Note: the PDK is modified. The flow below ran on ASAP7 with modified .lib files, in which the cells' delays, pin capacitances and power were randomly rescaled. The results are therefore not those of the original ASAP7. The other PDK files (.lef, .gds, wire RC) are unchanged.

`src/rtl/spi_poll_sched.sv`:
```
`timescale 1ns/1ps
// spi_poll_sched
// ---------------------------------------------------------------------------
// SPI master-side frame scheduler for the peripheral-to-controller (CIPO)
// input path. A frame of DATA_WIDTH*FRAME_BYTES bits is clocked in MSB first.
// The result is presented on frame_out, and frame_valid_out pulses for one
// cycle when frame_out is loaded.
//
// Frame sequence:
//   IDLE -> SETUP (CS_SETUP cycles, cs_n low, dclk low)
//        -> XFER  (N bit periods, DCLK_HALF low + DCLK_HALF high)
//        -> HOLD  (CS_SETUP cycles, cs_n low, dclk low)
//        -> DONE  (one cycle, frame_out loaded, frame_valid_out high)
//
// Request semantics:
//   start_in is a request level that is sampled only while the FSM is in IDLE.
//   There is no ready signal. busy_out high means a request is dropped, and the
//   request is not queued.
//
// Optional build macro SPI_POLL_AUTO_EN:
//   When this macro is defined, a free-running poll counter with period
//   POLL_PERIOD sets a one-deep pending flag on each wrap. A pending flag
//   starts a frame in the same way as start_in.
//
// Ports:
//   clk_in          system clock
//   rst_n_in        asynchronous active-low reset
//   start_in        frame request (sampled in IDLE only)
//   busy_out        high whenever the FSM is not in IDLE
//   frame_out       last completed frame; byte 0 occupies the MSBs
//   frame_valid_out one-cycle pulse when frame_out updates
//   cs_n_out        chip select, active low, registered
//   dclk_out        data clock, idles low, registered
//   cipo_in         asynchronous serial data from the device
// ---------------------------------------------------------------------------
module spi_poll_sched #(
  parameter int DATA_WIDTH  = 8,
  parameter int FRAME_BYTES = 2,
  parameter int DCLK_HALF   = 50,
  parameter int CS_SETUP    = 100,
  parameter int POLL_PERIOD = 1666666
) (
  input  logic                                clk_in,
  input  logic                                rst_n_in,
  input  logic                                start_in,
  output logic                                busy_out,
  output logic [DATA_WIDTH*FRAME_BYTES-1:0]   frame_out,
  output logic                                frame_valid_out,
  output logic                                cs_n_out,
  output logic                                dclk_out,
  input  logic                                cipo_in
);

  localparam int N       = DATA_WIDTH * FRAME_BYTES;
  localparam int BCW     = $clog2(N + 1);
  localparam int CNT_MAX = (CS_SETUP > DCLK_HALF) ? CS_SETUP : DCLK_HALF;
  localparam int CW      = $clog2(CNT_MAX + 1);

  localparam logic [CW-1:0]  SETUP_LAST = CW'(CS_SETUP - 1);
  localparam logic [CW-1:0]  HALF_LAST  = CW'(DCLK_HALF - 1);
  localparam logic [BCW-1:0] BIT_LAST   = BCW'(N - 1);

  typedef enum logic [2:0] {
    ST_IDLE  = 3'd0,
    ST_SETUP = 3'd1,
    ST_XFER  = 3'd2,
    ST_HOLD  = 3'd3,
    ST_DONE  = 3'd4
  } state_t;

  state_t           state_q, state_d;
  logic [CW-1:0]    cnt_q, cnt_d;      // cycles within SETUP/HOLD or a DCLK half
  logic             phase_q, phase_d;  // 0 = low half, 1 = high half
  logic [BCW-1:0]   bit_q, bit_d;
  logic [N-1:0]     shift_q, shift_d;
  logic [N-1:0]     frame_q, frame_d;
  logic             valid_q, valid_d;
  logic             cs_n_q, cs_n_d;
  logic             dclk_q, dclk_d;
  logic             sync1_q, sync2_q;
  logic             trigger;

`ifdef SPI_POLL_AUTO_EN
  localparam int            PW        = (POLL_PERIOD > 1) ? $clog2(POLL_PERIOD) : 1;
  localparam logic [PW-1:0] POLL_LAST = PW'(POLL_PERIOD - 1);

  logic [PW-1:0] poll_q, poll_d;
  logic          pend_q, pend_d;
  logic          poll_wrap;

  // A pending request is always consumed when the FSM is in IDLE. A pending
  // request is therefore cleared in IDLE unless a new wrap sets it again in
  // the same cycle. Wraps that occur while the FSM is busy collapse into one
  // pending request.
  always_comb begin
    poll_wrap = (poll_q == POLL_LAST);
    poll_d    = poll_wrap ? '0 : poll_q + PW'(1);
    pend_d    = poll_wrap | (pend_q & (state_q != ST_IDLE));
  end

  always_ff @(posedge clk_in or negedge rst_n_in) begin
    if (!rst_n_in) begin
      poll_q <= '0;
      pend_q <= 1'b0;
    end else begin
      poll_q <= poll_d;
      pend_q <= pend_d;
    end
  end

  assign trigger = start_in | pend_q;
`else
  assign trigger = start_in;
`endif

  // cipo_in is asynchronous to clk_in, so it is resynchronised before use.
  always_ff @(posedge clk_in or negedge rst_n_in) begin
    if (!rst_n_in) begin
      sync1_q <= 1'b0;
      sync2_q <= 1'b0;
    end else begin
      sync1_q <= cipo_in;
      sync2_q <= sync1_q;
    end
  end

  always_ff @(posedge clk_in or negedge rst_n_in) begin
    if (!rst_n_in) begin
      state_q <= ST_IDLE;
      cnt_q   <= '0;
      phase_q <= 1'b0;
      bit_q   <= '0;
      shift_q <= '0;
      frame_q <= '0;
      valid_q <= 1'b0;
      cs_n_q  <= 1'b1;
      dclk_q  <= 1'b0;
    end else begin
      state_q <= state_d;
      cnt_q   <= cnt_d;
      phase_q <= phase_d;
      bit_q   <= bit_d;
      shift_q <= shift_d;
      frame_q <= frame_d;
      valid_q <= valid_d;
      cs_n_q  <= cs_n_d;
      dclk_q  <= dclk_d;
    end
  end

  always_comb begin
    state_d = state_q;
    cnt_d   = cnt_q;
    phase_d = phase_q;
    bit_d   = bit_q;
    shift_d = shift_q;
    frame_d = frame_q;
    valid_d = 1'b0;

    case (state_q)
      ST_IDLE: begin
        cnt_d   = '0;
        phase_d = 1'b0;
        bit_d   = '0;
        if (trigger) begin
          state_d = ST_SETUP;
        end
      end

      ST_SETUP: begin
        if (cnt_q == SETUP_LAST) begin
          cnt_d   = '0;
          state_d = ST_XFER;
        end else begin
          cnt_d = cnt_q + CW'(1);
        end
      end

      ST_XFER: begin
        if (cnt_q == HALF_LAST) begin
          cnt_d = '0;
          if (!phase_q) begin
            phase_d = 1'b1;
          end else begin
            // The last cycle of the high half is the sample point. The
            // device changed the data on the previous falling edge, so the
            // data has been stable for a full half period.
            phase_d = 1'b0;
            shift_d = (shift_q << 1) | N'(sync2_q);
            if (bit_q == BIT_LAST) begin
              bit_d   = '0;
              state_d = ST_HOLD;
            end else begin
              bit_d = bit_q + BCW'(1);
            end
          end
        end else begin
          cnt_d = cnt_q + CW'(1);
        end
      end

      ST_HOLD: begin
        if (cnt_q == SETUP_LAST) begin
          cnt_d   = '0;
          state_d = ST_DONE;
          // frame_out and its strobe are registered on entry to DONE, so
          // both are visible during the DONE cycle.
          frame_d = shift_q;
          valid_d = 1'b1;
        end else begin
          cnt_d = cnt_q + CW'(1);
        end
      end

      ST_DONE: begin
        state_d = ST_IDLE;
      end

      default: begin
        state_d = ST_IDLE;
      end
    endcase

    // The pin values are computed from the next state. This keeps cs_n and
    // dclk aligned with state_q while both pins are driven straight from
    // flops.
    cs_n_d = !((state_d == ST_SETUP) || (state_d == ST_XFER) || (state_d == ST_HOLD));
    dclk_d = (state_d == ST_XFER) && phase_d;
  end

  assign busy_out        = (state_q != ST_IDLE);
  assign frame_out       = frame_q;
  assign frame_valid_out = valid_q;
  assign cs_n_out        = cs_n_q;
  assign dclk_out        = dclk_q;

endmodule
```
`config.mk`:
```
export PLATFORM = asap7
export DESIGN_NAME = spi_poll_sched
export DESIGN_NICKNAME = d
export VERILOG_FILES = /design/src/rtl/spi_poll_sched.sv
export SDC_FILE = /design/constraint.sdc
export NUM_CORES = 1
export LEC_CHECK = 0
export ABC_AREA = 1
export ABC_CLOCK_PERIOD_IN_PS = 240
export BUFFER_PORTS_ARGS = -buffer_cell BUFx2_ASAP7_75t_R
export CORE_ASPECT_RATIO = 1.25
export CORE_MARGIN = 1
export CORE_UTILIZATION = 32
export CORNER = TC
export DETAILED_ROUTE_END_ITERATION = 8
export HOLD_SLACK_MARGIN = 6.0
export PLACE_DENSITY = 0.56
export SLEW_MARGIN = 25
export SYNTH_ARGS = -nofsm -noshare
export SYNTH_HDL_FRONTEND = slang
export SYNTH_SLANG_ARGS = --single-unit
export TC_NLDM_LIB_FILES = /design/modified/asap7sc7p5t_AO_RVT_TT_nldm_211120.lib /design/modified/asap7sc7p5t_INVBUF_RVT_TT_nldm_220122.lib /design/modified/asap7sc7p5t_OA_RVT_TT_nldm_211120.lib /design/modified/asap7sc7p5t_SIMPLE_RVT_TT_nldm_211120.lib /design/modified/asap7sc7p5t_SEQ_RVT_TT_nldm_220123.lib
```
`constraint.sdc`:
```
# times in ps, capacitances in fF
create_clock -name clk_in -period 240 [get_ports clk_in]
set_clock_uncertainty 10 [all_clocks]
set_input_delay 36 -clock clk_in [delete_from_list [all_inputs] [get_ports clk_in]]
set_output_delay 36 -clock clk_in [all_outputs]
set_load 5 [all_outputs]
```
`asap7_excerpts/config.mk`:
```
# From asap7/config.mk (excerpt)
# A value set with ?= is a default, which the design's own settings replace.
export DONT_USE_CELLS          = *x1p*_ASAP7* *xp*_ASAP7*
export DONT_USE_CELLS          += SDF* ICG*
export IO_PLACER_H             ?= M4
export IO_PLACER_V             ?= M5
export MIN_ROUTING_LAYER       ?= M2
export MIN_CLK_ROUTING_LAYER   ?= M4
export MAX_ROUTING_LAYER       ?= M7
```
`asap7_excerpts/tech.lef`:
```
# From asap7/lef/asap7_tech_1x_201209.lef (excerpt)
LAYER M1
  TYPE ROUTING ;
  DIRECTION VERTICAL ;
  PITCH 0.036 ;
  WIDTH 0.018 ;
END M1
LAYER M2
  TYPE ROUTING ;
  DIRECTION HORIZONTAL ;
  WIDTH 0.018 ;
  PITCH 0.045 0.036 ;
END M2
LAYER M3
  TYPE ROUTING ;
  DIRECTION VERTICAL ;
  PITCH 0.036 ;
  WIDTH 0.018 ;
END M3
LAYER M4
  TYPE ROUTING ;
  DIRECTION HORIZONTAL ;
  PITCH 0.048 ;
  WIDTH 0.024 ;
END M4
LAYER M5
  TYPE ROUTING ;
  DIRECTION VERTICAL ;
  PITCH 0.048 ;
  WIDTH 0.024 ;
END M5
LAYER M6
  TYPE ROUTING ;
  DIRECTION HORIZONTAL ;
  PITCH 0.064 ;
  WIDTH 0.032 ;
END M6
LAYER M7
  TYPE ROUTING ;
  DIRECTION VERTICAL ;
  PITCH 0.064 ;
  WIDTH 0.032 ;
  TYPE ROUTING ;
  DIRECTION VERTICAL ;
END M7
# From asap7/lef/asap7sc7p5t_28_R_1x_220121a.lef (excerpt)
SITE asap7sc7p5t
  CLASS CORE ;
  SIZE 0.054 BY 0.270 ;
END asap7sc7p5t
```
`asap7_excerpts/setRC.tcl`:
```
# From asap7/setRC.tcl (excerpt)
# kohm/um and fF/um, for estimates until the routed wires are extracted.
set_layer_rc -layer M2 -resistance 4.62311E-02 -capacitance 1.84542E-01
set_layer_rc -layer M3 -resistance 3.63251E-02 -capacitance 1.53955E-01
set_layer_rc -layer M4 -resistance 2.03083E-02 -capacitance 1.89434E-01
set_layer_rc -layer M5 -resistance 1.93005E-02 -capacitance 1.71593E-01
set_layer_rc -layer M6 -resistance 1.18619E-02 -capacitance 1.76146E-01
set_layer_rc -layer M7 -resistance 1.25311E-02 -capacitance 1.47030E-01
set_wire_rc -signal -resistance 3.23151E-02 -capacitance 1.73323E-01
set_wire_rc -clock -resistance 5.13971E-02 -capacitance 1.44549E-01
```
`asap7_excerpts/modified/cells.lib`:
```
/* modified .lib (not the original values) */
/* Excerpt of the modified library that the flow read. It holds, for a selection of cell families,
   the type with the most instances after synthesis (run 1). It also covers part of the worst setup
   path after synthesis (run 1). Some of that path's arcs have their delay table, with only the
   index points near the path's slews and loads. Further tables are examples, with their first few
   index points only. Units and nominal conditions, the same in each file, are given once. Other
   cells, attributes and tables are omitted. */
/* /design/modified/asap7sc7p5t_AO_RVT_TT_nldm_211120.lib (modified) */
library (asap7sc7p5t_AO_RVT_TT_nldm_211120) {
  delay_model : table_lookup;
  capacitive_load_unit (1,ff);
  leakage_power_unit : "1pW";
  time_unit : "1ps";
  voltage_unit : "1V";
  input_threshold_pct_fall : 50;
  input_threshold_pct_rise : 50;
  nom_voltage : 0.7;
  output_threshold_pct_fall : 50;
  output_threshold_pct_rise : 50;
  slew_lower_threshold_pct_fall : 10;
  slew_lower_threshold_pct_rise : 10;
  slew_upper_threshold_pct_fall : 90;
  slew_upper_threshold_pct_rise : 90;
  lu_table_template (delay_template_7x7_x1) {
    variable_1 : input_net_transition;
    variable_2 : total_output_net_capacitance;
  }
  cell (AOI21x1_ASAP7_75t_R) {
    area : 0.11664;
    leakage_power () {
      value : 162.508;
    }
    pin (Y) {
      direction : output;
      function : "(!A1 * !B) + (!A2 * !B)";
      timing () {
        related_pin : "A1";
        timing_sense : negative_unate;
        timing_type : combinational;
        cell_rise (delay_template_7x7_x1) {
          index_1 ("5, 10, 20");
          index_2 ("0.36, 0.72, 1.44");
          values ( \
            "11.7603, 13.9596, 18.1856", \
            "13.5554, 15.7339, 19.9851", \
            "16.2338, 18.8563, 23.5806" \
          );
        }
      }
    }
    pin (A1) {
      direction : input;
      capacitance : 0.767639;
    }
    pin (A2) {
      direction : input;
      capacitance : 0.664669;
    }
    pin (B) {
      direction : input;
      capacitance : 0.782715;
    }
  }
}
/* /design/modified/asap7sc7p5t_INVBUF_RVT_TT_nldm_220122.lib (modified) */
library (asap7sc7p5t_INVBUF_RVT_TT_nldm_211120) {
  lu_table_template (delay_template_7x7_x1) {
    variable_1 : input_net_transition;
    variable_2 : total_output_net_capacitance;
  }
  cell (BUFx12f_ASAP7_75t_R) {
    area : 0.26244;
    leakage_power () {
      value : 1154.15;
    }
    pin (Y) {
      direction : output;
      function : "A";
      timing () {
        related_pin : "A";
        timing_sense : positive_unate;
        timing_type : combinational;
        cell_fall (delay_template_7x7_x1) {
          index_1 ("20, 40");
          index_2 ("5.76, 11.52");
          values ( \
            "32.65, 36.2109", \
            "41.6591, 45.3376" \
          );
        }
      }
    }
    pin (A) {
      direction : input;
      capacitance : 2.15545;
    }
  }
  cell (INVx1_ASAP7_75t_R) {
    area : 0.04374;
    leakage_power () {
      value : 101.806;
    }
    pin (Y) {
      direction : output;
      function : "!A";
    }
    pin (A) {
      direction : input;
      capacitance : 0.440149;
    }
  }
  cell (INVx5_ASAP7_75t_R) {
    area : 0.10206;
    pin (Y) {
      direction : output;
      function : "!A";
      timing () {
        related_pin : "A";
        timing_sense : negative_unate;
        timing_type : combinational;
        cell_rise (delay_template_7x7_x1) {
          index_1 ("20, 40, 80");
          index_2 ("2.88, 5.76, 11.52");
          values ( \
            "15.3861, 20.1757, 27.6609", \
            "20.5168, 27.2535, 37.4008", \
            "27.5671, 36.989, 51.1081" \
          );
        }
      }
    }
    pin (A) {
      direction : input;
      capacitance : 2.06432;
    }
  }
}
/* /design/modified/asap7sc7p5t_OA_RVT_TT_nldm_211120.lib (modified) */
library (asap7sc7p5t_OA_RVT_TT_nldm_211120) {
  lu_table_template (delay_template_7x7_x1) {
    variable_1 : input_net_transition;
    variable_2 : total_output_net_capacitance;
  }
  power_lut_template (power_template_7x7_x1) {
    variable_1 : input_transition_time;
    variable_2 : total_output_net_capacitance;
  }
  cell (OAI21x1_ASAP7_75t_R) {
    area : 0.11664;
    leakage_power () {
      value : 246.55;
    }
    pin (Y) {
      direction : output;
      function : "(!A1 * !A2) + (!B)";
      timing () {
        related_pin : "A2";
        timing_sense : negative_unate;
        timing_type : combinational;
        cell_rise (delay_template_7x7_x1) {
          index_1 ("10, 20");
          index_2 ("0.72, 1.44");
          values ( \
            "10.288, 12.7907", \
            "12.4593, 15.1437" \
          );
        }
      }
      internal_power () {
        related_pin : "B";
        when : "(!A1 * A2)";
        rise_power (power_template_7x7_x1) {
          index_1 ("5, 10, 20");
          index_2 ("0.72, 1.44, 2.88");
          values ( \
            "0.584828, 0.591109, 0.601202", \
            "0.567793, 0.579169, 0.583304", \
            "0.56039, 0.563715, 0.57683" \
          );
        }
      }
    }
    pin (A1) {
      direction : input;
      capacitance : 1.04566;
    }
    pin (A2) {
      direction : input;
      capacitance : 0.895347;
    }
    pin (B) {
      direction : input;
      capacitance : 1.17565;
    }
  }
}
/* /design/modified/asap7sc7p5t_SIMPLE_RVT_TT_nldm_211120.lib (modified) */
library (asap7sc7p5t_SIMPLE_RVT_TT_nldm_211120) {
  lu_table_template (delay_template_7x7_x1) {
    variable_1 : input_net_transition;
    variable_2 : total_output_net_capacitance;
  }
  power_lut_template (power_template_7x7_x1) {
    variable_1 : input_transition_time;
    variable_2 : total_output_net_capacitance;
  }
  cell (AND2x2_ASAP7_75t_R) {
    area : 0.08748;
    leakage_power () {
      value : 212.696;
    }
    pin (Y) {
      direction : output;
      function : "(A * B)";
    }
    pin (A) {
      direction : input;
      capacitance : 0.478493;
    }
    pin (B) {
      direction : input;
      capacitance : 0.521059;
    }
  }
  cell (AND3x4_ASAP7_75t_R) {
    area : 0.20412;
    pin (Y) {
      direction : output;
      function : "(A * B * C)";
      timing () {
        related_pin : "A";
        timing_sense : positive_unate;
        timing_type : combinational;
        cell_rise (delay_template_7x7_x1) {
          index_1 ("10, 20, 40");
          index_2 ("2.88, 5.76, 11.52");
          values ( \
            "23.0446, 26.5428, 32.5763", \
            "25.5318, 29.1474, 35.172", \
            "30.2794, 33.8519, 39.9763" \
          );
        }
      }
    }
    pin (A) {
      direction : input;
      capacitance : 0.984962;
    }
    pin (B) {
      direction : input;
      capacitance : 0.943315;
    }
    pin (C) {
      direction : input;
      capacitance : 0.974943;
    }
  }
  cell (NAND2x1_ASAP7_75t_R) {
    area : 0.08748;
    leakage_power () {
      value : 127.73;
    }
    pin (Y) {
      direction : output;
      function : "(!A) + (!B)";
      internal_power () {
        related_pin : "B";
        rise_power (power_template_7x7_x1) {
          index_1 ("5, 10, 20");
          index_2 ("0.72, 1.44, 2.88");
          values ( \
            "0.275331, 0.286283, 0.295154", \
            "0.264499, 0.27308, 0.283006", \
            "0.253784, 0.260313, 0.270203" \
          );
        }
      }
    }
    pin (A) {
      direction : input;
      capacitance : 0.762441;
    }
    pin (B) {
      direction : input;
      capacitance : 0.762555;
    }
  }
  cell (NAND3x1_ASAP7_75t_R) {
    area : 0.16038;
    pin (Y) {
      direction : output;
      function : "(!A) + (!B) + (!C)";
      timing () {
        related_pin : "A";
        timing_sense : negative_unate;
        timing_type : combinational;
        cell_fall (delay_template_7x7_x1) {
          index_1 ("10, 20, 40");
          index_2 ("0.72, 1.44");
          values ( \
            "9.53251, 11.8521", \
            "11.8138, 14.8821", \
            "14.6464, 18.877" \
          );
        }
      }
    }
    pin (A) {
      direction : input;
      capacitance : 0.996057;
    }
    pin (B) {
      direction : input;
      capacitance : 0.970454;
    }
    pin (C) {
      direction : input;
      capacitance : 0.93016;
    }
  }
  cell (NOR2x1_ASAP7_75t_R) {
    area : 0.08748;
    leakage_power () {
      value : 132.942;
    }
    pin (Y) {
      direction : output;
      function : "(!A * !B)";
      timing () {
        related_pin : "A";
        timing_sense : negative_unate;
        timing_type : combinational;
        cell_rise (delay_template_7x7_x1) {
          index_1 ("5, 10");
          index_2 ("0.72, 1.44");
          values ( \
            "12.06, 15.7057", \
            "14.0138, 17.6883" \
          );
        }
      }
    }
    pin (A) {
      direction : input;
      capacitance : 0.75102;
    }
    pin (B) {
      direction : input;
      capacitance : 0.762885;
    }
  }
  cell (OR3x1_ASAP7_75t_R) {
    area : 0.08748;
    leakage_power () {
      value : 151.143;
    }
    pin (Y) {
      direction : output;
      function : "(A) + (B) + (C)";
      timing () {
        related_pin : "A";
        timing_sense : positive_unate;
        timing_type : combinational;
        cell_fall (delay_template_7x7_x1) {
          index_1 ("10, 20, 40");
          index_2 ("0.72, 1.44, 2.88");
          values ( \
            "29.1963, 33.1156, 39.5695", \
            "32.3249, 36.2348, 42.6808", \
            "38.2896, 42.2879, 48.8036" \
          );
        }
      }
    }
    pin (A) {
      direction : input;
      capacitance : 0.455462;
    }
    pin (B) {
      direction : input;
      capacitance : 0.425858;
    }
    pin (C) {
      direction : input;
      capacitance : 0.426078;
    }
  }
  cell (TIEHIx1_ASAP7_75t_R) {
    area : 0.04374;
    leakage_power () {
      value : 1.45554;
    }
    pin (H) {
      direction : output;
      function : "1";
    }
  }
  cell (XOR2x2_ASAP7_75t_R) {
    area : 0.16038;
    leakage_power () {
      value : 406.801;
    }
    pin (Y) {
      direction : output;
      function : "(A * !B) + (!A * B)";
      timing () {
        related_pin : "A";
        timing_sense : positive_unate;
        timing_type : combinational;
        when : "!B";
        cell_rise (delay_template_7x7_x1) {
          index_1 ("5, 10, 20");
          index_2 ("1.44, 2.88");
          values ( \
            "31.1324, 36.4123", \
            "32.7627, 38.039", \
            "35.7857, 41.0374" \
          );
        }
      }
    }
    pin (A) {
      direction : input;
      capacitance : 0.626169;
    }
    pin (B) {
      direction : input;
      capacitance : 0.660981;
    }
  }
}
/* /design/modified/asap7sc7p5t_SEQ_RVT_TT_nldm_220123.lib (modified) */
library (asap7sc7p5t_SEQ_RVT_TT_nldm_220123) {
  lu_table_template (delay_template_7x7) {
    variable_1 : input_net_transition;
    variable_2 : total_output_net_capacitance;
  }
  power_lut_template (passive_power_template_7x1) {
    variable_1 : input_transition_time;
  }
  cell (DFFASRHQNx1_ASAP7_75t_R) {
    area : 0.37908;
    leakage_power () {
      value : 380.893;
    }
    pin (QN) {
      direction : output;
      function : "IQN";
      timing () {
        related_pin : "CLK";
        timing_sense : non_unate;
        timing_type : rising_edge;
        cell_fall (delay_template_7x7) {
          index_1 ("5, 10");
          index_2 ("2.88, 5.76, 11.52");
          values ( \
            "60.4945, 72.5808, 92.034", \
            "62.0509, 74.1371, 93.5946" \
          );
        }
      }
    }
    pin (CLK) {
      direction : input;
      capacitance : 0.3194;
      internal_power () {
        when : "(!D * !RESETN * !SETN * !QN)";
        rise_power (passive_power_template_7x1) {
          index_1 ("5, 10");
          values ( \
            "0.411202, 0.406726" \
          );
        }
      }
    }
    pin (D) {
      direction : input;
      capacitance : 0.387559;
    }
    pin (RESETN) {
      direction : input;
      capacitance : 0.510455;
    }
    pin (SETN) {
      direction : input;
      capacitance : 0.74482;
    }
    ff (IQN,IQNN) {
      clear : "!SETN";
      clocked_on : "CLK";
      next_state : "!D";
      preset : "!RESETN";
    }
  }
}
```
Results with the modified .lib:
; The excerpt's cells in the synthesized netlist (run 1)
[synth_cells_by_type]
columns = cell_type, count, total_area_um2
row1 = OAI21x1, 53, 6.182
row2 = DFFASRHQNx1, 52, 19.712
row3 = INVx1, 36, 1.575
row4 = NAND2x1, 30, 2.624
row5 = AND2x2, 11, 0.962
row6 = NOR2x1, 10, 0.875
row7 = OR3x1, 5, 0.437
row8 = BUFx12f, 3, 0.787
row9 = NAND3x1, 3, 0.481
row10 = XOR2x2, 3, 0.481
row11 = AOI21x1, 2, 0.233
row12 = AND3x4, 1, 0.204
row13 = INVx5, 1, 0.102
row14 = TIEHIx1, 1, 0.044
row15 = other types (14), 52, 5.409
row16 = all cells, 263, 40.110

; Slew, load and delay along the worst setup path after synthesis (run 1)
; OpenSTA, ideal clock, no wires.
[synth_launch]
path_type = reg2reg
launch_clk_at_ps = 0.0
[synth_path_arcs]
columns = cell_type, arc, edges, input_transition_ps, fanout, load_fF, arc_delay_ps
row1 = DFFASRHQNx1, CLK -> QN, rise -> fall, 0.0, 3, 3.36, 60.9
row2 = INVx5, A -> Y, fall -> rise, 37.1, 6, 5.01, 24.5
row3 = AND3x4, A -> Y, rise -> rise, 27.6, 2, 2.56, 26.9
row4 = NAND3x1, A -> Y, rise -> fall, 12.2, 2, 1.35, 12.2
row5 = OR3x1, A -> Y, fall -> fall, 17.5, 1, 1.11, 33.6
row6 = BUFx6f, A -> Y, fall -> fall, 16.2, 8, 7.97, 35.6
row7 = BUFx12f, A -> Y, fall -> fall, 20.8, 10, 8.95, 35.0
row8 = OAI21x1, A2 -> Y, fall -> rise, 16.2, 1, 0.39, 10.4
[synth_path_end]
arrival_ps = 239.3
t_required_ps = 207.8
setup_slack_ps = -31.5

Results with the modified .lib:
==> results of run 1 <==
[per-layer routing]
metal	share of wire (%)	global-route usage (%)	wire length, um
M7	0	0	0
M6	0	0	0
M5	1.8	1.31	13
M4	4.6	1.36	33
M3	57	12.3	406
M2	37	10.3	261
[stage by stage]
stage          instance area [um^2]  util (%)  setup slack, ps  total power (uW)  setup TNS, ps
6_report                       57.1      46.3            -61.6               627          -1516
3_3_place_gp                   48.0      38.9            -19.5               436           -431
3_5_place_dp                   48.0      38.9            -23.5               437           -532
4_1_cts                        54.9      44.4            -64.2               622          -1610
2_1_floorplan                  43.0         -            -30.1               397           -697
5_1_grt                        57.1      46.3            -71.1               647          -2110
[synthesized netlist by cell type (2+ instances only)]
cell	instances
AND2x2	11
AND3x1	10
AO21x1	2
AOI21x1	2
BUFx12f	3
BUFx4f	3
BUFx6f	3
DFFASRHQNx1	52
INVx1	36
INVx2	12
NAND2x1	30
NAND2x2	2
NAND3x1	3
NOR2x1	10
NOR2x2	3
OA21x2	11
OAI21x1	53
OR3x1	5
XOR2x2	3
[cells in the final DEF, fill, tap and decap left out, types with 7 or more instances in the layout]
cell type	n
NAND2x1	18
BUFx2	10
AND2x2	10
OAI21x1	53
NOR2x1	8
BUFx6f	40
INVx3	10
DFFASRHQNx1	52
AND3x1	7
INVx1	24
BUFx3	53
INVx2	13
OA21x2	11
TIEHIx1	52
NAND2x2	14
[flip-flops by register name, indices dropped and copies added, names as in the netlist]
signal,count
dclk_out,1
bit_q,5
phase_q,1
state_q,3
cs_n_out,1
sync2_q,1
shift_q,16
sync1_q,1
cnt_q,7
frame_out,16
[cell type report]
class / instances / area, um^2 / share of cell area, %
tie cells: 52 / 2.27 / 3.98
clock buffers: 6 / 0.627 / 1.10
multi-input cells: 149 / 17.4 / 30.5
well taps: 92 / 2.68 / 4.70
clock inverters: 2 / 0.160 / 0.281
flip-flops and latches: 52 / 19.7 / 34.5
repair buffers: 104 / 11.5 / 20.1
inverters: 49 / 2.76 / 4.83
[worst min-delay path, stage by stage]
cell	delay (ps)
BUFx2	22
BUFx2	28
NAND2x1	13
AND2x2	16
OAI21x1	5
AND2x2	16
[where the power goes]
| group | switching [uW] | total, uW | internal (uW) |
|---|---|---|---|
| Clock | 67.1 | 158 | 91.1 |
| Combinational | 68.7 | 199 | 130 |
| Sequential | 8.55 | 270 | 261 |
[timing repair]
| action | 4_1_cts | 5_1_grt |
|---|---|---|
| gates resized for setup | 108 | 19 |
| hold endpoints to repair | 17 | 0 |
| pin swaps | 9 | 7 |
| setup buffers | 23 | 20 |
| endpoints found under the setup margin | 62 | 69 |
| gates cloned | 7 | 0 |
| hold buffers | 7 | 0 |
[cell families after synthesis]
group,after synthesis
compound gates,68
flops,52
buf+inv,61
simple gates,78
xor+xnor,3
other cells,1
[final timing paths]
| kind | startpoint | end | slack (ps) | cells past startpoint |
|---|---|---|---|---|
| max | state_q[2]$_DFF_PN0_ | busy_out | -62 | 4 |
| min | start_in | state_q[0]$_DFF_PN0_ | 23 | 6 |
| max reg2reg | state_q[2]$_DFF_PN0_ | cnt_q[4]$_DFFE_PN0P_ | -56 | 7 |
| min reg2reg | sync1_q$_DFF_PN0_ | sync2_q$_DFF_PN0_ | 30 | 1 |
| max in group asynchronous | rst_n_in | cs_n_out$_DFF_PN1_ | 139 | 4 |
| min in group asynchronous | rst_n_in | frame_out[12]$_DFFE_PN0P_ | 24 | 4 |
==> metrics.md, run 1 <==
| Metric | Value |
|---|---|
| Setup Viol. Count Final | 67 |
| Final Hold Viols | 0 |
| DR WL/cell | about 1.4 um |
| Crit path kind | reg -> out |
| Layout area overhead | 42.4% |
| Cell accounting for the most synthesized area | DFFASRHQNx1 |
| Hold slack | ~23 ps |
| Worst endpoint data arrival time | roughly 260 ps |
| Largest net degree at the start of global routing | 24 |
| Worst-path cell chain | BUFx6f, AND3x4, INVx5, BUFx6f |
| Final HPWL DP | about 480 um |
| Sinks on Clock Net | 52 |
| Share of cells above drive strength 1 | between 40% and 50% |
| Clk buf depth | 2 |
| Final period utilization | 126% |
| Worst path required time | roughly 190 ps |
| # H-tree levels | 2 |
| Sequential-to-total area share from yosys stat | between 40% and 50% |
| Worst slew pin tran | 74.8 ps |
| DRC Markers | 0 |
| Synthesized area | between 40 and 50 um^2 |
| # IOs | 24 |
| Setup ws final | -61.6 ps |
| Syn Inst Count | between 200 and 300 |
| Largest stage delay, worst path | around 68 ps |
| CP delay by family, top | buffers and inverters |
| FF+latch count, synth | 52 |
| Final Max Slew Viols | 0 |
| GRT Util Overall | between 5 and 6% |
| Routed Antenna Nets | 0 |
| Clock transition at path regs | 36 ps |
| TritonCTS buffer count | 5 |
| Outcome | finished, violations left |
| Max Freq | approximately 3.3 GHz |
| Fillers | 637 |
| Violated checks | negative setup slack |
| Vias in the first global route | between 2,000 and 3,000 |
| # diodes | 0 |
| Worst-path fanout max | 3 |
| CP max-delay cell | DFFASRHQNx1 |
| Xor and xnor area share after synthesis | 1.20% |
| Hold Crit Class | in -> reg |
| Pwr dens | roughly 11,000 nW/um^2 |
| Clk Latency, worst-skew pair | roughly 88 ps |
| RSZ-0062 raised after global routing | true |
| Rel. slew slack | between 70 and 80% |
| Die Span X | ~12 um |
| Wirelength, routed | roughly 700 um |
| Max IR drop VDD | 3.90 mV |
| Top-area cell type share of the netlist area | between 40 and 50% |
| CTS tree | done |
| Share of synthesized registers carrying an async set or reset | 100% |
| Startpoint types | register |
| Final layout net count | 417 |
| Main area contributors after synthesis | DFFASRHQNx1 (49%), OAI21x1 (15%), NAND2x1 (6.5%), INVx1 (3.9%), OA21x2 (2.8%) |
| Most used DFF post-synth | DFFASRHQNx1 |
| Cell row count | 46 |
| Yosys warns | 1 |
| Largest family of logic cells by synthesized area | simple AND/OR/NAND/NOR gates |
| Die area | 174 um^2 |
| Leak Pwr | 0.0885 uW |
| Synth Area per Inst | around 0.15 um^2 |
| Initial DRC Count | between 60 and 70 |
| Top cell by count, worst path | BUFx6f |
| Pre-antenna DRT Iters | 2 |
| Placed insts | between 400 and 500 |
| IO buf count | 23 |
| Vias per cell | just over 5 |
| Final min period | 302 ps |
| Post-route insts no fill | ~510 |
| Simple-gate share of the synthesized area | 19.3% |
| Routed vias | about 2,600 |
| Crit end category | primary output |
| Core area | 123 um^2 |
| Max Cap Violations | 0 |
| Global-route wire length before repair | around 1200 um |
| Die height | between 10 and 15 um |
| Starting density of the core | between 30% and 40% |
| Post-synthesis adder-cell area fraction | 0% |
| Routability cong. | around 0.51 |
| Compound-Gate Fraction of Synth Area | 19.2% |
| Cell variety after synth | 28 |
| Root Driver | BUFx4 |
| Buffer and inverter count on the worst path | 3 |
| Grt ovf | 0 |
Note: power is estimated with default switching activity, not from simulation.
==> inputs of run 2 (changes only) <==
Settings changed: ABC_CLOCK_PERIOD_IN_PS 240 to 389, PLACE_DENSITY 0.56 to 0.54.
Clock period 240 ps to 389 ps, I/O delays scaled along.
Results with the modified .lib:
==> metrics.md, run 2 (same netlist as run 1, synthesis figures left out) <==
| Metric | Value |
|---|---|
| Register area | 19.7 um^2 |
| Die height | 14.5 um |
| Pwr dens | 7420 nW/um^2 |
| Crit path kind | reg -> out |
| IO buf count | 23 |
| Worst path required time | about 320 ps |
| Multi-input gate area | about 16 um^2 |
| Worst-path cell chain | INVx1, BUFx2 |
| DR WL/cell | roughly 1.4 um |
| Final core utilization | a little under two fifths |
| Leak Pwr | between 0.05 and 0.06 uW |
| Die area | about 170 um^2 |
| Starting density of the core | 32.5% |
| Die Span X | between 10 and 15 um |
| Routability cong. | roughly 0.50 |
| Most used routing layer | M2 |
| M4 Use GR | 1.33% |
| Hold Crit Class | in -> reg |
| TritonCTS buffer count | 5 |
| Final Hold Viols | 0 |
| # IOs | 24 |
| Sinks on Clock Net | between 50 and 60 |
| Worst endpoint data arrival time | about 280 ps |
| Startpoint types | register |
| Final layout net count | around 350 |
| Worst-path fanout max | 10 |
| Final HPWL DP | between 400 and 500 um |
| Clock transition at path regs | ~36 ps |
| Root Driver | BUFx4 |
| Outcome | finished clean |
| # H-tree levels | 2 |
| Setup ws final | between 40 and 50 ps |
| DRC Markers | 0 |
| Largest stage delay, worst path | between 80 and 90 ps |
| Pre-antenna DRT Iters | 2 |
| Routed vias | 2,301 |
| Initial DRC Count | 40 |
| Share of cells above drive strength 1 | around 25% |
| Most frequent cells in the layout | OAI21x1 (53), DFFASRHQNx1 (52), TIEHIx1 (52), INVx1 (37), NAND2x1 (30) |
| CTS tree | done |
| Clk buf depth | 2 |
| Final Max Slew Viols | 0 |
| Largest net degree at the start of global routing | 22 |
| Cell row count | 46 |
| Global-route wire length before repair | 1030 um |
| Clk Latency, worst-skew pair | between 80 and 90 ps |
| Pre-CTS setup slack | 68.8 ps |
| Max Freq | around 2.9 GHz |
| CP max-delay cell | DFFASRHQNx1 |
| Final setup TNS | 0 ps |
| Vias per cell | between 5 and 6 |
| Crit end category | primary output |
| Routed Antenna Nets | 0 |
| Post-route insts no fill | between 400 and 500 |
| Layout area overhead | 15.5% |
| Wirelength, routed | roughly 600 um |
| Core area | approximately 120 um^2 |
| Most common cell after layout, fill and taps aside | OAI21x1 |
| Global routing usage on M3 | around a tenth |
| Total power | about 340 uW |
| Vias in the first global route | 2,210 |
| Setup Viol. Count Final | 0 |
| Max Cap Violations | 0 |
| Fillers | between 600 and 700 |
| Post-CTS Setup Bufs | 0 |
| Rel. slew slack | between 40% and 50% |
| Worst slew pin tran | 187 ps |
| # diodes | 0 |
| RSZ-0062 raised after global routing | false |
| GRT Util Overall | ~4.6% |
| Final min period | between 300 and 400 ps |
| M2 usage | around a tenth |
| Placed insts | around 420 |
| Grt ovf | 0 |
| Max IR drop VDD | around 2.6 mV |
| Final period utilization | about nine tenths |
[run 2: area by class of cell]
cell class                 instances  area share (%)
sequential                        52            42.5
clock inverter                     2           0.283
tap                               92            5.79
timing repair buffer              33            5.63
inverter                          49            5.13
tie                               52            4.91
clock buffer                       6            1.35
multi-input combinational        149            34.4
[run 2: layer usage]
| metal | routed length, um | part of all wire [%] |
|---|---|---|
| M2 | 247 | 41 |
| M3 | 316 | 52 |
| M4 | 26 | 4.3 |
| M5 | 13 | 2.2 |
| M6 | 0 | 0 |
| M7 | 0 | 0 |
[run 2: metrics by stage]
step	cell area (um^2)	hold WS (ps)
floorplan	42.3	24.3
global placement	45.3	34.6
detailed placement	45.3	35.6
CTS	46.3	6.29
global route	46.3	14.4
finish	46.3	19.5
[run 2: power by group]
part	leakage [uW]	switching, uW	internal (uW)
Combinational	0.0395	31.0	48.0
Clock	0.00131	38.5	57.5
Sequential	0.00999	7.27	161
Total	0.0508	76.7	267
[run 2: critical path, delay by kind of cell, from the launching register on]
family	cells	cell delay [ps]
buf+inv	2	107
flops	1	85
[run 2: worst paths after layout]
kind / cells after the start / startpoint / endpoint / slack [ps]
max in group asynchronous: 4 / rst_n_in / sync1_q$_DFF_PN0_ / 237
min: 5 / start_in / state_q[0]$_DFF_PN0_ / 19
min reg2reg: 1 / sync1_q$_DFF_PN0_ / sync2_q$_DFF_PN0_ / 29
min in group asynchronous: 3 / rst_n_in / shift_q[1]$_DFFE_PN0P_ / 31
max reg2reg: 7 / cnt_q[4]$_DFFE_PN0P_ / shift_q[6]$_DFFE_PN0P_ / 68
max: 2 / state_q[2]$_DFF_PN0_ / frame_valid_out / 40
[run 2: timing repair]
item | in CTS | in global routing
hold buffers | 3 | 1
endpoints found under the hold margin | 17 | 1
gates resized for setup | 0 | 0
==> inputs of run 3 (changes only) <==
Settings changed: PLACE_DENSITY 0.54 to unset, RECOVER_POWER set to 100.
Results with the modified .lib:
==> metrics.md, run 3 (same netlist as run 1, synthesis figures left out) <==
| Metric | Value |
|---|---|
| Outcome | finished clean |
| Max Cap Violations | 0 |
| Worst R2R Path Depth | 7 |
| Layout area overhead | 13.6% |
| TritonCTS buffer count | 5 |
| Final HPWL DP | approximately 450 um |
| Worst-path fanout max | 8 |
| CTS tree | done |
| Root Driver | BUFx4 |
| Worst slew pin tran | 187 ps |
| Worst path required time | roughly 320 ps |
| Final core utilization | 36.9% |
| Starting density of the core | 32.5% |
| R2R Setup Slk | between 40 and 50 ps |
| Worst endpoint data arrival time | about 290 ps |
| Max Freq | 2.76 GHz |
| Clock power frac | between 20% and 30% |
| Final Hold Viols | 0 |
| Largest stage delay, worst path | between 60 and 70 ps |
| Cell row count | 46 |
| Combinational Power Share | approximately 23% |
| Post-route insts no fill | 433 |
| Grt ovf | 0 |
| Die height | 14.5 um |
| Flop pwr share | between 40% and 50% |
| Initial DRC Count | 36 |
| Net Sw Frac | about 22% |
| Stages on the worst setup path | 4 |
| Final period utilization | around 93% |
| Crit end category | primary output |
| Die area | ~170 um^2 |
| Hold_buf cts | 3 |
| IO buf count | 23 |
| Most common cell after layout, fill and taps aside | OAI21x1 |
| Crit path kind | reg -> out |
| CP delay by family, top | buffers and inverters |
| FF-to-FF Start | cnt_q[4]$_DFFE_PN0P_ |
| # IOs | 24 |
| Clock transition at path regs | 36 ps |
| Final setup TNS | 0 ps |
| Hold Crit Class | in -> async |
| Routability cong. | between 0.5 and 0.6 |
| Setup ws final | about 27 ps |
| Vias per cell | 5.24 |
| # diodes | 0 |
| Leak Pwr | slightly below 0.05 uW |
| # H-tree levels | 2 |
| Rel. slew slack | 41.5% |
| Post-CTS Resized | 0 |
| DR WL/cell | roughly 1.4 um |
| Placed insts | 422 |
| Final Max Slew Viols | 0 |
| Post-CTS Setup Bufs | 0 |
| Buffer and inverter count on the worst path | 3 |
| Wirelength, routed | approximately 600 um |
| Total power | roughly 340 uW |
| DRC Markers | 0 |
| Die Span X | ~12 um |
| Routed vias | roughly 2,300 |
| Critical Path End | busy_out |
| Int Power | approximately 270 uW |
| RSZ-0062 raised after global routing | false |
| Pre-CTS setup slack | about 79 ps |
| Setup crit start | state_q[2]$_DFF_PN0_ |
| Clk Latency, worst-skew pair | ~88 ps |
| Worst-path cell chain | BUFx3, AND3x1, INVx1, BUFx2 |
| R2r endpoint | shift_q[12]$_DFFE_PN0P_ |
| Psw | just under 80 uW |
| Global-route wire length before repair | about 1000 um |
| Pre-antenna DRT Iters | 2 |
| Most frequent cells in the layout | OAI21x1 (53), DFFASRHQNx1 (52), TIEHIx1 (52), INVx1 (48), NAND2x1 (32) |
| Pwr dens | 7560 nW/um^2 |
| Startpoint types | register |
| Final min period | roughly 360 ps |
| Sinks on Clock Net | 52 |
| Vias in the first global route | 2,237 |
| GRT Util Overall | ~4.5% |
| Share of cells above drive strength 1 | just over 20% |
| Final layout net count | roughly 340 |
| Core area | 123 um^2 |
| Clk buf depth | 2 |
| Max IR drop VDD | slightly below 3 mV |
| Routed Antenna Nets | 0 |
| CP max-delay cell | DFFASRHQNx1 |
| Setup Viol. Count Final | 0 |
| Largest net degree at the start of global routing | 32 |
## run 3: cell types whose count changed in the layout (fill, tap and decap cells not counted), sizes merged
cell / before / now
BUF: 39 / 37
## run 3: worst min path at each step
stage / to / slack, ps / cells after the start
floorplan: cs_n_out$_DFF_PN1_ / 24 / 0
global placement: sync2_q$_DFF_PN0_ / 36 / 1
detailed placement: sync2_q$_DFF_PN0_ / 35 / 1
CTS: frame_out[14]$_DFFE_PN0P_ / 8 / 2
global route: frame_out[14]$_DFFE_PN0P_ / 5 / 2
finish: frame_out[14]$_DFFE_PN0P_ / 6 / 2
## run 3: power by group through the flow
stage,logic [uW],clock network (uW),registers [uW]
after global placement,77.4,0,174
final,77.4,98.3,168
after CTS,79.0,101,169
after detailed placement,77.9,0,174
after global routing,81.4,105,169
after floorplan,70.8,0,173
## run 3: metal layers
metal / track usage, % / wire (um) / vias up
M1: - / - / 918
M2: 9.17 / 236 / 1272
M3: 9.83 / 322 / 64
M4: 1.45 / 26 / 14
M5: 1.24 / 12 / 0
M6: 0 / 0 / 0
M7: 0 / 0 / -
## run 3: final cells by class
class                   instances  area, um^2
fillers                       593        77.9
tie cells                      52        2.27
well taps                      92        2.68
repair buffers                 31        2.36
clock buffers                   6       0.627
flip-flops and latches         52        19.7
clock inverters                 2       0.175
multi-input cells             149        15.6
inverters                      49        2.16
## run 3: metrics by stage
stage | hold WS (ps) | cell area (um^2)
floorplan | 24.3 | 42.3
global placement | 35.6 | 45.2
detailed placement | 35.4 | 45.2
CTS | 7.89 | 46.2
global route | 5.42 | 45.5
finish | 5.64 | 45.5
